File: config.mk
export PLATFORM = ihp-sg13g2
export DESIGN_NAME = param_stack_flat
export DESIGN_NICKNAME = d
export VERILOG_FILES = /design/src/rtl/stack_pkg.sv /design/src/rtl/param_stack_if.sv /design/src/rtl/stack_regfile.sv /design/src/rtl/param_stack.sv /design/src/flat_wrapper.sv
export SDC_FILE = /design/constraint.sdc
export NUM_CORES = 1
export LEC_CHECK = 0
export BUFFER_PORTS_ARGS = -buffer_cell sg13g2_buf_2
export CAP_MARGIN = 15
export CORE_ASPECT_RATIO = 0.6
export CORE_MARGIN = 24
export CORE_UTILIZATION = 39
export CTS_CLUSTER_SIZE = 8
export DETAILED_ROUTE_END_ITERATION = 10
export PLACE_DENSITY = 0.58
export SYNTH_ARGS = -nofsm -noshare
export SYNTH_HDL_FRONTEND = slang
export SYNTH_SLANG_ARGS = --single-unit
File: constraint.sdc
create_clock -name clk -period 6.4 [get_ports clk]
set_input_delay 0.32 -clock clk [delete_from_list [all_inputs] [get_ports clk]]
set_output_delay 0.32 -clock clk [all_outputs]
set_load 0.1 [all_outputs]
File: src/rtl/stack_pkg.sv
// ---------------------------------------------------------------------------
// stack_pkg : shared operation encoding and width helpers for param_stack
// Rev 1.0
// ---------------------------------------------------------------------------
`default_nettype none

package stack_pkg;

    typedef enum logic [2:0] {
        OP_NONE    = 3'd0,
        OP_PUSH    = 3'd1,
        OP_POP     = 3'd2,
        OP_REPLACE = 3'd3,
        OP_FLUSH   = 3'd4,
        OP_PUSH_UF = 3'd5,
        OP_OVF     = 3'd6,
        OP_UDF     = 3'd7
    } stack_op_e;

    // Count must represent 0..DEPTH inclusive; index only 0..DEPTH-1.
    function automatic int cnt_width(input int depth);
        return $clog2(depth + 1);
    endfunction

    function automatic int idx_width(input int depth);
        return $clog2(depth);
    endfunction

endpackage

`default_nettype wire

File: src/rtl/param_stack_if.sv
// ---------------------------------------------------------------------------
// param_stack_if : request/status bundle between a stack user and param_stack
// Rev 1.0
// ---------------------------------------------------------------------------
`default_nettype none

interface param_stack_if
    import stack_pkg::*;
#(
    parameter int DATA_W = 19,
    parameter int DEPTH  = 16
);
    localparam int CNT_W = cnt_width(DEPTH);
    localparam int IDX_W = idx_width(DEPTH);

    logic              push;
    logic [DATA_W-1:0] push_data;
    logic              pop;
    logic              flush;
    logic              err_clr;
    logic [IDX_W-1:0]  peek_idx;
    logic [DATA_W-1:0] top_data;
    logic [DATA_W-1:0] peek_data;
    logic              peek_valid;
    logic [CNT_W-1:0]  count;
    logic              stack_empty;
    logic              stack_full;
    logic              overflow;
    logic              underflow;
    logic [CNT_W-1:0]  high_water;

    modport master (
        output push, push_data, pop, flush, err_clr, peek_idx,
        input  top_data, peek_data, peek_valid, count, stack_empty,
               stack_full, overflow, underflow, high_water
    );

    modport slave (
        input  push, push_data, pop, flush, err_clr, peek_idx,
        output top_data, peek_data, peek_valid, count, stack_empty,
               stack_full, overflow, underflow, high_water
    );

endinterface

`default_nettype wire

File: src/rtl/stack_regfile.sv
// ---------------------------------------------------------------------------
// stack_regfile : DEPTH x DATA_W entry array, one write port, two read ports
// Rev 1.0
// ---------------------------------------------------------------------------
`default_nettype none

module stack_regfile #(
    parameter int DATA_W = 19,
    parameter int DEPTH  = 16,
    parameter int IDX_W  = 4
) (
    input  wire logic              clk,
    input  wire logic              reset,
    input  wire logic              i_we,
    input  wire logic [IDX_W-1:0]  i_waddr,
    input  wire logic [DATA_W-1:0] i_wdata,
    input  wire logic [IDX_W-1:0]  i_top_addr,
    input  wire logic [IDX_W-1:0]  i_peek_addr,
    output logic      [DATA_W-1:0] o_top_rdata,
    output logic      [DATA_W-1:0] o_peek_rdata
);

    logic [DATA_W-1:0] r_mem [DEPTH];

    for (genvar gi = 0; gi < DEPTH; gi++) begin : g_entry
        always_ff @(posedge clk or posedge reset) begin
            if (reset) begin
                r_mem[gi] <= '0;
            end else if (i_we && (i_waddr == IDX_W'(gi))) begin
                r_mem[gi] <= i_wdata;
            end
        end
    end

    // Addresses are only meaningful when the caller has qualified them.
    assign o_top_rdata  = r_mem[i_top_addr];
    assign o_peek_rdata = r_mem[i_peek_addr];

endmodule

`default_nettype wire

File: src/rtl/param_stack.sv
// ---------------------------------------------------------------------------
// param_stack : parametrised LIFO with replace, peek, flush, sticky errors
//               and high-water tracking
// Rev 1.0
// ---------------------------------------------------------------------------
`default_nettype none

module param_stack
    import stack_pkg::*;
#(
    parameter int DATA_W = 19,
    parameter int DEPTH  = 16
) (
    input  wire logic    clk,
    input  wire logic    reset,
    param_stack_if.slave bus
);

    localparam int CNT_W = cnt_width(DEPTH);
    localparam int IDX_W = idx_width(DEPTH);

    stack_op_e         w_op;
    logic [CNT_W-1:0]  r_count;
    logic [CNT_W-1:0]  w_next_count;
    logic [CNT_W-1:0]  r_high_water;
    logic              r_overflow;
    logic              r_underflow;
    logic              w_ovf_evt;
    logic              w_udf_evt;
    logic              w_we;
    logic [IDX_W-1:0]  w_waddr;
    logic [IDX_W-1:0]  w_top_idx;
    logic [IDX_W-1:0]  w_peek_addr;
    logic [DATA_W-1:0] w_rd_top;
    logic [DATA_W-1:0] w_rd_peek;
    logic              w_empty;
    logic              w_full;
    logic              w_peek_valid;

    assign w_empty      = (r_count == '0);
    assign w_full       = (r_count == CNT_W'(DEPTH));
    // Modulo IDX_W wrap maps count==DEPTH onto DEPTH-1 for power-of-two depths.
    assign w_top_idx    = r_count[IDX_W-1:0] - IDX_W'(1);
    assign w_peek_addr  = w_top_idx - bus.peek_idx;
    assign w_peek_valid = (CNT_W'(bus.peek_idx) < r_count);

    always_comb begin
        w_op = OP_NONE;
        if (bus.flush) begin
            w_op = OP_FLUSH;
        end else if (bus.push && bus.pop) begin
            w_op = w_empty ? OP_PUSH_UF : OP_REPLACE;
        end else if (bus.push) begin
            w_op = w_full ? OP_OVF : OP_PUSH;
        end else if (bus.pop) begin
            w_op = w_empty ? OP_UDF : OP_POP;
        end
    end

    always_comb begin
        w_next_count = r_count;
        w_we         = 1'b0;
        w_waddr      = w_top_idx;
        w_ovf_evt    = 1'b0;
        w_udf_evt    = 1'b0;
        case (w_op)
            OP_FLUSH:   w_next_count = '0;
            OP_REPLACE: w_we = 1'b1;
            OP_PUSH_UF: begin
                w_we         = 1'b1;
                w_waddr      = '0;
                w_next_count = CNT_W'(1);
                w_udf_evt    = 1'b1;
            end
            OP_PUSH: begin
                w_we         = 1'b1;
                w_waddr      = r_count[IDX_W-1:0];
                w_next_count = r_count + CNT_W'(1);
            end
            OP_POP:     w_next_count = r_count - CNT_W'(1);
            OP_OVF:     w_ovf_evt = 1'b1;
            OP_UDF:     w_udf_evt = 1'b1;
            default:    w_next_count = r_count;
        endcase
    end

    always_ff @(posedge clk or posedge reset) begin
        if (reset) begin
            r_count      <= '0;
            r_overflow   <= 1'b0;
            r_underflow  <= 1'b0;
            r_high_water <= '0;
        end else begin
            r_count <= w_next_count;
            // A new error in the clearing cycle must survive the clear.
            if (bus.err_clr) begin
                r_overflow   <= w_ovf_evt;
                r_underflow  <= w_udf_evt;
                r_high_water <= w_next_count;
            end else begin
                r_overflow  <= r_overflow  | w_ovf_evt;
                r_underflow <= r_underflow | w_udf_evt;
                if (w_next_count > r_high_water) begin
                    r_high_water <= w_next_count;
                end
            end
        end
    end

    stack_regfile #(
        .DATA_W (DATA_W),
        .DEPTH  (DEPTH),
        .IDX_W  (IDX_W)
    ) u_regfile (
        .clk          (clk),
        .reset        (reset),
        .i_we         (w_we),
        .i_waddr      (w_waddr),
        .i_wdata      (bus.push_data),
        .i_top_addr   (w_top_idx),
        .i_peek_addr  (w_peek_addr),
        .o_top_rdata  (w_rd_top),
        .o_peek_rdata (w_rd_peek)
    );

    assign bus.top_data    = w_empty ? '0 : w_rd_top;
    assign bus.peek_data   = w_peek_valid ? w_rd_peek : '0;
    assign bus.peek_valid  = w_peek_valid;
    assign bus.count       = r_count;
    assign bus.stack_empty = w_empty;
    assign bus.stack_full  = w_full;
    assign bus.overflow    = r_overflow;
    assign bus.underflow   = r_underflow;
    assign bus.high_water  = r_high_water;

endmodule

`default_nettype wire

File: src/flat_wrapper.sv
// flat-port wrapper written by rule: the top's interface ports become plain ports
module param_stack_flat import stack_pkg::*;
#(
    parameter int DATA_W = 19,
    parameter int DEPTH  = 16
)
  (clk, reset, bus_push, bus_push_data, bus_pop, bus_flush, bus_err_clr, bus_peek_idx, bus_top_data, bus_peek_data, bus_peek_valid, bus_count, bus_stack_empty, bus_stack_full, bus_overflow, bus_underflow, bus_high_water);
  param_stack_if #(.DATA_W(DATA_W), .DEPTH(DEPTH)) bus_i ();
  input  wire logic clk;
  input  wire logic reset;
  input wire logic [$bits(bus_i.push)-1:0] bus_push;
  input wire logic [$bits(bus_i.push_data)-1:0] bus_push_data;
  input wire logic [$bits(bus_i.pop)-1:0] bus_pop;
  input wire logic [$bits(bus_i.flush)-1:0] bus_flush;
  input wire logic [$bits(bus_i.err_clr)-1:0] bus_err_clr;
  input wire logic [$bits(bus_i.peek_idx)-1:0] bus_peek_idx;
  output wire logic [$bits(bus_i.top_data)-1:0] bus_top_data;
  output wire logic [$bits(bus_i.peek_data)-1:0] bus_peek_data;
  output wire logic [$bits(bus_i.peek_valid)-1:0] bus_peek_valid;
  output wire logic [$bits(bus_i.count)-1:0] bus_count;
  output wire logic [$bits(bus_i.stack_empty)-1:0] bus_stack_empty;
  output wire logic [$bits(bus_i.stack_full)-1:0] bus_stack_full;
  output wire logic [$bits(bus_i.overflow)-1:0] bus_overflow;
  output wire logic [$bits(bus_i.underflow)-1:0] bus_underflow;
  output wire logic [$bits(bus_i.high_water)-1:0] bus_high_water;
  assign bus_i.push = bus_push;
  assign bus_i.push_data = bus_push_data;
  assign bus_i.pop = bus_pop;
  assign bus_i.flush = bus_flush;
  assign bus_i.err_clr = bus_err_clr;
  assign bus_i.peek_idx = bus_peek_idx;
  assign bus_top_data = bus_i.top_data;
  assign bus_peek_data = bus_i.peek_data;
  assign bus_peek_valid = bus_i.peek_valid;
  assign bus_count = bus_i.count;
  assign bus_stack_empty = bus_i.stack_empty;
  assign bus_stack_full = bus_i.stack_full;
  assign bus_overflow = bus_i.overflow;
  assign bus_underflow = bus_i.underflow;
  assign bus_high_water = bus_i.high_water;
  param_stack #(.DATA_W(DATA_W), .DEPTH(DEPTH)) u_core (.clk(clk), .reset(reset), .bus(bus_i));
endmodule
# Word-level counts from Yosys, hierarchy flattened
# Index checks and enable logic that the tools add are counted.
dict set report op_classes {
  n_reduce_logical 22
  bitwise_logic 4
  mux 24
  n_addsub 4
  n_eq_ne 23
  n_lt_le_gt_ge 4
}
# operator n
set ops {}
lappend ops {{$bmux W19 S4} 2}
lappend ops {{$mux W19} 6}
lappend ops {{$eq A4 B4 Y1 const B} 8}
lappend ops {{$mux W3} 7}
lappend ops {{$pmux W5 S4} 1}
lappend ops {{$logic_and A1 B1 Y1} 17}
lappend ops {{$eq A4 B3 Y1 const B} 4}
lappend ops {{$eq A3 B3 Y1 const B} 4}
lappend ops {{$ge A5 B5 Y1 const B} 2}
lappend ops {{$mux W5} 2}
lappend ops {{$not A4 Y5} 2}
lappend ops {{$eq A4 B2 Y1 const B} 2}
lappend ops {{$pmux W4 S2} 1}
lappend ops {{$eq A3 B2 Y1 const B} 2}
lappend ops {{$add A5 B1 Y5 const B} 1}
lappend ops {{$eq A5 B5 Y1 const B} 1}
lappend ops {{$gt A5 B5 Y1} 1}
lappend ops {{$logic_not A5 Y1} 1}
lappend ops {{$lt A4 B5 Y1} 1}
lappend ops {{$mux W1} 5}
lappend ops {{$sub A5 B1 Y5 const B} 1}
lappend ops {{$eq A4 B1 Y1 const B} 1}
lappend ops {{$logic_not A4 Y1} 1}
lappend ops {{$sub A4 B1 Y4 const B} 1}
lappend ops {{6 further kinds} 7}
dict set report word_totals {
  output_inout_bits 53
  in_bits 29
  word_cells 101
  regBits 316
}

# Longest topological paths before layout
# Gate-level depths: netlist (run 1).
dict set report logic_depth {
  depth_word 11
  mapped_depth 13
  mapped_depth_nobuf 9
}

# Cells and area by module
# Synthesis (run 1) repeated with hierarchy kept, for this count alone.
dict set report unflattened {
  hier_cells 1238
  area_unflattened_um2 32084.6
}
# module n_inst cells_per_inst area_each_um2 seq_area_each_um2
set by_module_without_submodules {}
lappend by_module_without_submodules {stack_regfile 1 1031 29582.7 14892.6}
lappend by_module_without_submodules {param_stack 1 207 2501.8 587.9}

# Worst setup path before layout (run 1)
# No wires, ideal clock.
dict set report synth_timing {
  path_kind {reg2out}
  startpoint {register u_core.r_count[1], in the netlist u_core.bus.count[1]}
  endpoint {output port bus_top_data[16]}
  path_slack_ns 3.721
  t_arrival_ns 2.359
  stages_incl_launch_ff 9
  path_buffers 4
  cell_sequence {dfrbpq_1 -> buf_16 -> buf_2 -> buf_2 -> buf_1 -> a22oi_1 -> nor2_1 -> a221oi_1 -> a221oi_1}
}
dict set report synth_between {
  elab_chain_cells 6
  word_cells_on_any_way 7
}
# element line
set synth_lines {}
lappend synth_lines {{start, declared} param_stack.sv:23} ;# logic [CNT_W-1:0] r_count;
lappend synth_lines {{start signal, assigned} param_stack.sv:94} ;# r_count <= w_next_count;
lappend synth_lines {{$sub A4 B1 Y4} param_stack.sv:43} ;# assign w_top_idx = r_count[IDX_W-1:0] - IDX_W'(1);
lappend synth_lines {{$not A4 Y5 (not written as such)} stack_regfile.sv:36} ;# assign o_top_rdata = r_mem[i_top_addr];
lappend synth_lines {{$bmux W19 S4} stack_regfile.sv:36}
lappend synth_lines {{$mux W19 (not written as such) (2 in a row)} stack_regfile.sv:36}
lappend synth_lines {{$mux W19 (*)} param_stack.sv:126} ;# assign bus.top_data = w_empty ? '0 : w_rd_top;
lappend synth_lines {{end, declared} flat_wrapper.sv:17} ;# output wire logic [$bits(bus_i.top_data)-1:0] bus_top_data;
# Mark *: on every way between the ends. The rest lies on a longest branch, timed or not. The select of a mux whose other input is x is not followed.

# Final worst setup path (run 1)
dict set report layout_timing {
  startpoint {register u_core.r_count[0], in the netlist u_core.bus.count[0]}
  endpoint {output port bus_top_data[12]}
}
# Same word-level chain as after synthesis.

==> results of run 1 <==
worst max-delay path, cell delays in order, from the launching register on:
cell	delay [ns]
dfrbpq_1	0.20
buf_1	0.18
buf_1	0.20
buf_1	0.17
buf_1	0.19
buf_1	0.24
buf_1	0.22
buf_1	0.22
buf_1	0.20
buf_1	0.22
and2_1	0.14
a21oi_1	0.04
a221oi_1	0.15
a21o_1	0.12
a22oi_1	0.07
a21oi_1	0.17
buf_2	0.27
worst max path at each step:
stage          cells after the start  slack [ns]                start                   to
4_1_cts                           12        2.75  u_core.bus.count[1]    bus_peek_data[13]
3_3_place_gp                      12        2.97      bus_peek_idx[0]    bus_peek_data[13]
2_1_floorplan                      1        0.55                reset  u_core.bus.count[0]
5_1_grt                           16        2.49  u_core.bus.count[0]     bus_top_data[12]
6_report                          16        2.79  u_core.bus.count[0]     bus_top_data[12]
3_5_place_dp                      13        2.95      bus_peek_idx[0]    bus_peek_data[13]
flip-flops by register name, summed over array words and instances (netlist names):
name,count
u_core.bus.overflow,1
u_core.bus.count,5
u_core.u_regfile.r_mem,304
u_core.bus.underflow,1
u_core.bus.high_water,5
cell families (layout without fill, tap and decap cells):
kind of cell | count (synthesis) | after routing | synth area share
flops | 316 | 316 | 0.4748
buf+inv | 220 | 418 | 0.06038
mux | 415 | 415 | 0.3007
xor+xnor | 13 | 13 | 0.005788
simple gates | 243 | 243 | 0.06472
compound gates | 293 | 293 | 0.09352
layout make-up:
cell class                      count  area [um^2]
Clock inverter                      1        10.89
Timing Repair Buffer              322         2488
Fill cell                        4628        46150
Inverter                           46        257.6
Multi-Input combinational cell    964        15150
Sequential cell                   316        15480
Clock buffer                       49         2223
power by group through the flow:
| stage | clock (uW) | sequential (uW) | combinational [uW] |
|---|---|---|---|
| 2_1_floorplan | 0 | 3820 | 2120 |
| 3_3_place_gp | 0 | 3840 | 2710 |
| 3_5_place_dp | 0 | 3840 | 2720 |
| 4_1_cts | 1740 | 3820 | 2740 |
| 5_1_grt | 1810 | 3870 | 2920 |
| 6_report | 1740 | 3830 | 2750 |
metrics by stage:
stage | instances | worst slack (ns) | hold slack [ns] | power (uW) | util
floorplan | 1500 | 0.5457 | 0.2893 | 5937 | -
global placement | 1648 | 2.972 | 0.2995 | 6546 | 0.4082
detailed placement | 1648 | 2.952 | 0.2910 | 6565 | 0.4082
CTS | 1698 | 2.754 | 0.1815 | 8294 | 0.4355
global route | 1698 | 2.488 | 0.1893 | 8602 | 0.4355
finish | 1698 | 2.787 | 0.2250 | 8311 | 0.4355
layer usage:
metal,part of all wire,vias up,track usage,wire length [um]
Metal1,-,6257,-,-
Metal2,0.46,6519,0.2004,37720
Metal3,0.50,379,0.1665,41040
Metal4,0.030,8,0.001074,2431
Metal5,0.00094,-,0,76
cells in the final DEF, fill, tap and decap left out, drive strengths merged:
cell,synthesis,layout
inv,46,47
a22oi,28,28
mux2,301,301
or3,3,3
nand3,16,16
nor3,10,10
mux4,114,114
nand2,67,67
nand3b,2,2
nor4,11,11
buf,174,371
a21o,34,34
nand2b,28,28
or2,5,5
dfrbpq,316,316
a221oi,38,38
xor2,2,2
nor2b,47,47
xnor2,11,11
o21ai,65,65
nor2,26,26
and3,2,2
and2,25,25
a21oi,128,128
nand4,1,1
==> impl_metrics.yaml, run 1 <==
clocking:
  clock_path_buffers: 3
  htreeDepth: 3
  cts_setup_buffers: 0
  cts_buffers: 49
  cts.sinks: 316
  cts_resized: 0
  insertion_delay_ns: 0.28
  cts_hold_buf: 0
  root_buffer: "buf_16"
  cts_tree: "done"
  path_clk_slew_ns: 0.02
hold_path:
  hold_class: "input pin to flip-flop"
  hold_start: "bus_push_data[9]"
  holdPathEnd: "u_core.u_regfile.r_mem[9]"
  hold_depth: 3
placed_design:
  port-buffer-count: 81
  hpwlAfterDp_um: 61090
  postPlaceCellArea_um2: 33380
  place_congestion: 0.5005
grt:
  grt_pass1_vias: 14031
  grt_pass1_wl_um: 117600
  grt-ovfl-total: 0
  grt_max_degree: 9
  grt_antenna_before_repair: 1
  track_usage: 0.09128
drt:
  drt_wl_total_um: 81260
  drc_errors: 0
  wl_per_cell_um: 47.86
  via_per_inst: 7.752
  ant_nets: 0
  vias: 13163
  first_pass_iters: 5
  drtIter0Drc: 729
status:
  status: "complete, no violations"
critical_path:
  crit_fanout: 8
  critPathKind: "flip-flop to primary output"
  crit_path_end_kind: "primary output"
  r2r_start: "u_core.bus.count[1]"
  worstSetupStartpointType: "flip-flop"
  ff2ff_path_depth: 10
  cp.arrival_ns: 3.29
  rr_endpoint: "u_core.u_regfile.r_mem[64]"
  r2r_setup_slack_ns: 3.20
  critical_path_required_ns: 6.08
run:
  maxCapViolCount: 0
power:
  p_leak_uw: 3.131
  p_seq_frac: 0.460
  peakVddDrop_v: 0.002881
  clock_power_share: 0.209
  p_sw_frac: 0.2889
  internal_power_uw: 5906
  p_per_area_nw_per_um2: 233.4
  p_comb_frac: 0.330
  switchingPower_uw: 2401
floorplan:
  ios: 82
  fp.coreArea_um2: 81770
  start_util: 0.3987
  die_w_um: 421.3
  die_h_um: 272.0
  die_area_um2: 114600
  n_tap_cell: 0
  fp-row-count: 58
cells_and_area:
  fin_nets: 1728
  fin_area_um2: 35610
  area_growth_pct: 9.232
  drive_above_1_share: 0.08363
  diodes: 0
sta:
  period_share: 0.5646
  setup_viol_count_final: 0
  rsz0062_at_grt: "no"
  slew_violations: 0
  finalHoldViolCount: 0
  fin_crit_ns: 3.613
  max_freq_ghz: 0.2768
  fin_tns_setup_ns: 0
  drv_fanout: 0
  skew_ns: 0.007357
  max-slew-margin-rel: 0.7048
  tightest_slew_ns: 0.7401
logic_synthesis:
  synthTopCellsByCount: "dfrbpq_1 (316), mux2_1 (301), a21oi_1 (126), mux4_1 (114), buf_1 (91)"
  synth_top_area_frac: 0.4748
  synth-seq-cells: 316
  syn-instance-count: 1500
  seq_area_frac_synth: 0.4748
  syn_nets: 1529
  yosysWarnings: 1
  syn_area_um2: 32600
  synth.distinct_cells: 36
  ys.flop_type: "dfrbpq_1"
  avgSynthCellArea_um2: 21.74
  netlist_top_cells_area: "dfrbpq_1 (47%), mux2_1 (17%), mux4_1 (13%), a21oi_1 (3.5%), buf_1 (2.0%)"
  synth_top_cell_by_area: "dfrbpq_1"
  synth_most_common_cell: "dfrbpq_1"
Power figures use the tool's default switching activity.
==> inputs of run 2 (changes only) <==
Settings changed: ABC_AREA from default to 1.
Clock period 6.4 ns to 3.6 ns, I/O delays scaled along.
==> run 2 against run 1 <==
  * Setup slack got worse by 2.3 ns
  * Sequential power rose by 96%
  * First-iteration DRC count is 61% higher
  * Non-clock buffer count increased by 118
  * Utilization rose by 1.5 points
  * Clock-buffer cell count is the same
  * Clock skew about the same
  * Flip-flop and latch count unchanged
  * Critical path depth did not move
  * Synthesized cell count up 57%
  * Via count increased by 37%
  * Highest routed layer unchanged
==> impl_metrics.yaml, run 2 <==
placed_design:
  port-buffer-count: 81
  postPlaceCellArea_um2: 34690
  place_congestion: 0.5052
  hpwlAfterDp_um: 72730
  place_ws_ns: 0.7281
floorplan:
  fp-row-count: 58
  die_area_um2: 115000
  die_h_um: 272.4
  ios: 82
  die_w_um: 422.1
  start_util: 0.3994
  n_tap_cell: 0
  fp.coreArea_um2: 81980
cells_and_area:
  fillCellCount: 5079
  area_growth_pct: 12.76
  fin_area_um2: 36920
  drive_above_1_share: 0.07344
  largest-register: "u_core.u_regfile.r_mem"
  mostFrequentLayoutCell: "nand2_1"
  largest_register_ffs: 304
  diodes: 0
  final_cell_mix: "nand2_1 (527), o21ai_1 (470), buf_1 (324), dfrbpq_1 (316), a21oi_1 (226)"
  fin_nets: 2658
logic_synthesis:
  syn_area_um2: 32740
  synthTopCellsByCount: "nand2_1 (527), o21ai_1 (470), dfrbpq_1 (316), a21oi_1 (226), inv_1 (172)"
  yosysWarnings: 1
  seq_area_frac_synth: 0.4729
  netlist_top_cells_area: "dfrbpq_1 (47%), o21ai_1 (13%), nand2_1 (12%), a21oi_1 (6.3%), nand3_1 (3.8%)"
  synth_top_cell_by_area: "dfrbpq_1"
  avgSynthCellArea_um2: 13.91
  synth.distinct_cells: 29
  synth-seq-cells: 316
  synth_top_area_frac: 0.4729
  ys.flop_type: "dfrbpq_1"
  syn-instance-count: 2353
  synth_most_common_cell: "nand2_1"
  syn_nets: 2382
critical_path:
  critPathKind: "flip-flop to primary output"
  crit_path_end_kind: "primary output"
  crit_path_top_delay_cell: "a221oi_1"
  cp.arrival_ns: 2.95
  cp_common_cell: "inv_1"
  crit_chain: "inv_1, nand2_1, a21oi_1, inv_1, nand2b_1, nand2_1, inv_1, buf_1, buf_1, buf_2, a21oi_1, o21ai_1, nand3_1, and2_1, a221oi_1, buf_16"
  crit_fanout: 8
  worstSetupStartpointType: "flip-flop"
  critical_path_required_ns: 3.42
  max_stage_delay_ns: 0.32
power:
  p_seq_frac: 0.438
  p_per_area_nw_per_um2: 464.5
  p_leak_uw: 2.989
  clock_power_share: 0.180
  p_comb_frac: 0.382
  internal_power_uw: 10690
  peakVddDrop_v: 0.02387
  p_sw_frac: 0.3765
  switchingPower_uw: 6457
clocking:
  cts_hold_buf: 0
  root_buffer: "buf_16"
  cts_buffers: 49
  clock_path_buffers: 3
  htreeDepth: 3
  cts_resized: 0
  path_clk_slew_ns: 0.03
  insertion_delay_ns: 0.28
  cts.sinks: 316
  cts_tree: "done"
  cts_setup_buffers: 0
sta:
  rsz0062_at_grt: "no"
  fin_tns_setup_ns: 0
  drv_fanout: 0
  setup_viol_count_final: 0
  setup_slack_ns: 0.4672
  tightest_slew_ns: 0.7505
  slew_violations: 0
  max_freq_ghz: 0.3192
  fin_crit_ns: 3.133
  skew_ns: 0.006961
  max-slew-margin-rel: 0.7007
  finalHoldViolCount: 0
  period_share: 0.8702
drt:
  via_per_inst: 6.854
  vias: 18013
  wl_per_cell_um: 35.73
  ant_nets: 0
  drtIter0Drc: 1174
  first_pass_iters: 5
  drt_wl_total_um: 93890
  drc_errors: 0
run:
  maxCapViolCount: 0
grt:
  grt_pass1_wl_um: 137500
  track_usage: 0.1041
  grt_antenna_before_repair: 0
  grt_max_degree: 9
  grt-ovfl-total: 0
  grt_pass1_vias: 18034
status:
  status: "complete, no violations"
hold_path:
  hold_class: "input pin to flip-flop"
-- run 2: cell count changes in the layout (fill, tap and decap cells not counted), moves of 21 or more --
cell     delta
buf_1      +85
mux2_1    -299
mux4_1    -114
o21ai_1   +405
inv_1     +127
nand2_1   +460
nor2_1     +21
a21oi_1   +100
a21o_1     -28
nand3_1   +120
a22oi_1    +52
-- run 2: worst paths after layout --
check / startpoint / end / slack, ns / cells past startpoint
max: u_core.bus.count[1] / bus_peek_data[11] / 0.47 / 16
min: bus_err_clr / u_core.bus.underflow / 0.06 / 2
max reg2reg: u_core.bus.count[3] / u_core.u_regfile.r_mem[15] / 0.62 / 12
min reg2reg: u_core.u_regfile.r_mem[124] / u_core.u_regfile.r_mem[124] / 0.29 / 2
max in group asynchronous: reset / u_core.u_regfile.r_mem[292] / 2.24 / 7
min in group asynchronous: reset / u_core.u_regfile.r_mem[260] / 0.23 / 2
-- run 2: worst max-delay path, delay by kind of cell (launching register included) --
kind / cells / cell delay, ns
AO/OA/AOI/OAI: 4 / 0.60
buffers and inverters: 7 / 1.33
flip-flops: 1 / 0.23
AND/OR/NAND/NOR: 5 / 0.50
-- run 2: through the flow --
step	total power [uW]	cells	util	hold WS [ns]
2_1_floorplan	11770	2353	-	0.2612
3_3_place_gp	13870	2578	0.4231	0.2773
3_5_place_dp	13970	2578	0.4231	0.2816
4_1_cts	17060	2628	0.4504	0.007633
5_1_grt	17960	2628	0.4504	0.03521
6_report	17150	2628	0.4504	0.06339
-- run 2: logic make-up after synthesis --
kind of cell           count (synthesis)  share of synthesized area
AO/OA/AOI/OAI                        813                     0.2355
flip-flops                           316                     0.4729
XOR/XNOR                               6                   0.002660
buffers and inverters                389                    0.08790
AND/OR/NAND/NOR                      827                     0.2000
multiplexers                           2                   0.001108
-- run 2: cell type report --
cell class	instances	area, um^2	share of cell area
Clock buffer	49	2223	0.06020
Timing Repair Buffer	440	3870	0.1048
Multi-Input combinational cell	1648	14380	0.3896
Clock inverter	1	10.89	0.0002949
Sequential cell	316	15480	0.4193
Inverter	174	952.6	0.02580
-- run 2: routing by layer --
metal | global-route usage | part of all wire | routed length (um) | vias to the layer above
Metal3 | 0.1984 | 0.52 | 48990 | 647
Metal5 | 0.0004716 | 0.0025 | 232 | -
Metal2 | 0.2146 | 0.43 | 40660 | 8598
Metal1 | - | - | - | 8744
Metal4 | 0.003915 | 0.043 | 4013 | 24
-- run 2: power by group through the flow --
| stage | Sequential (uW) | Clock [uW] | Combinational, uW |
|---|---|---|---|
| 6_report | 7500 | 3090 | 6560 |
| 2_1_floorplan | 7400 | 0 | 4370 |
| 5_1_grt | 7610 | 3210 | 7130 |
| 3_3_place_gp | 7510 | 0 | 6370 |
| 3_5_place_dp | 7520 | 0 | 6450 |
| 4_1_cts | 7490 | 3090 | 6480 |
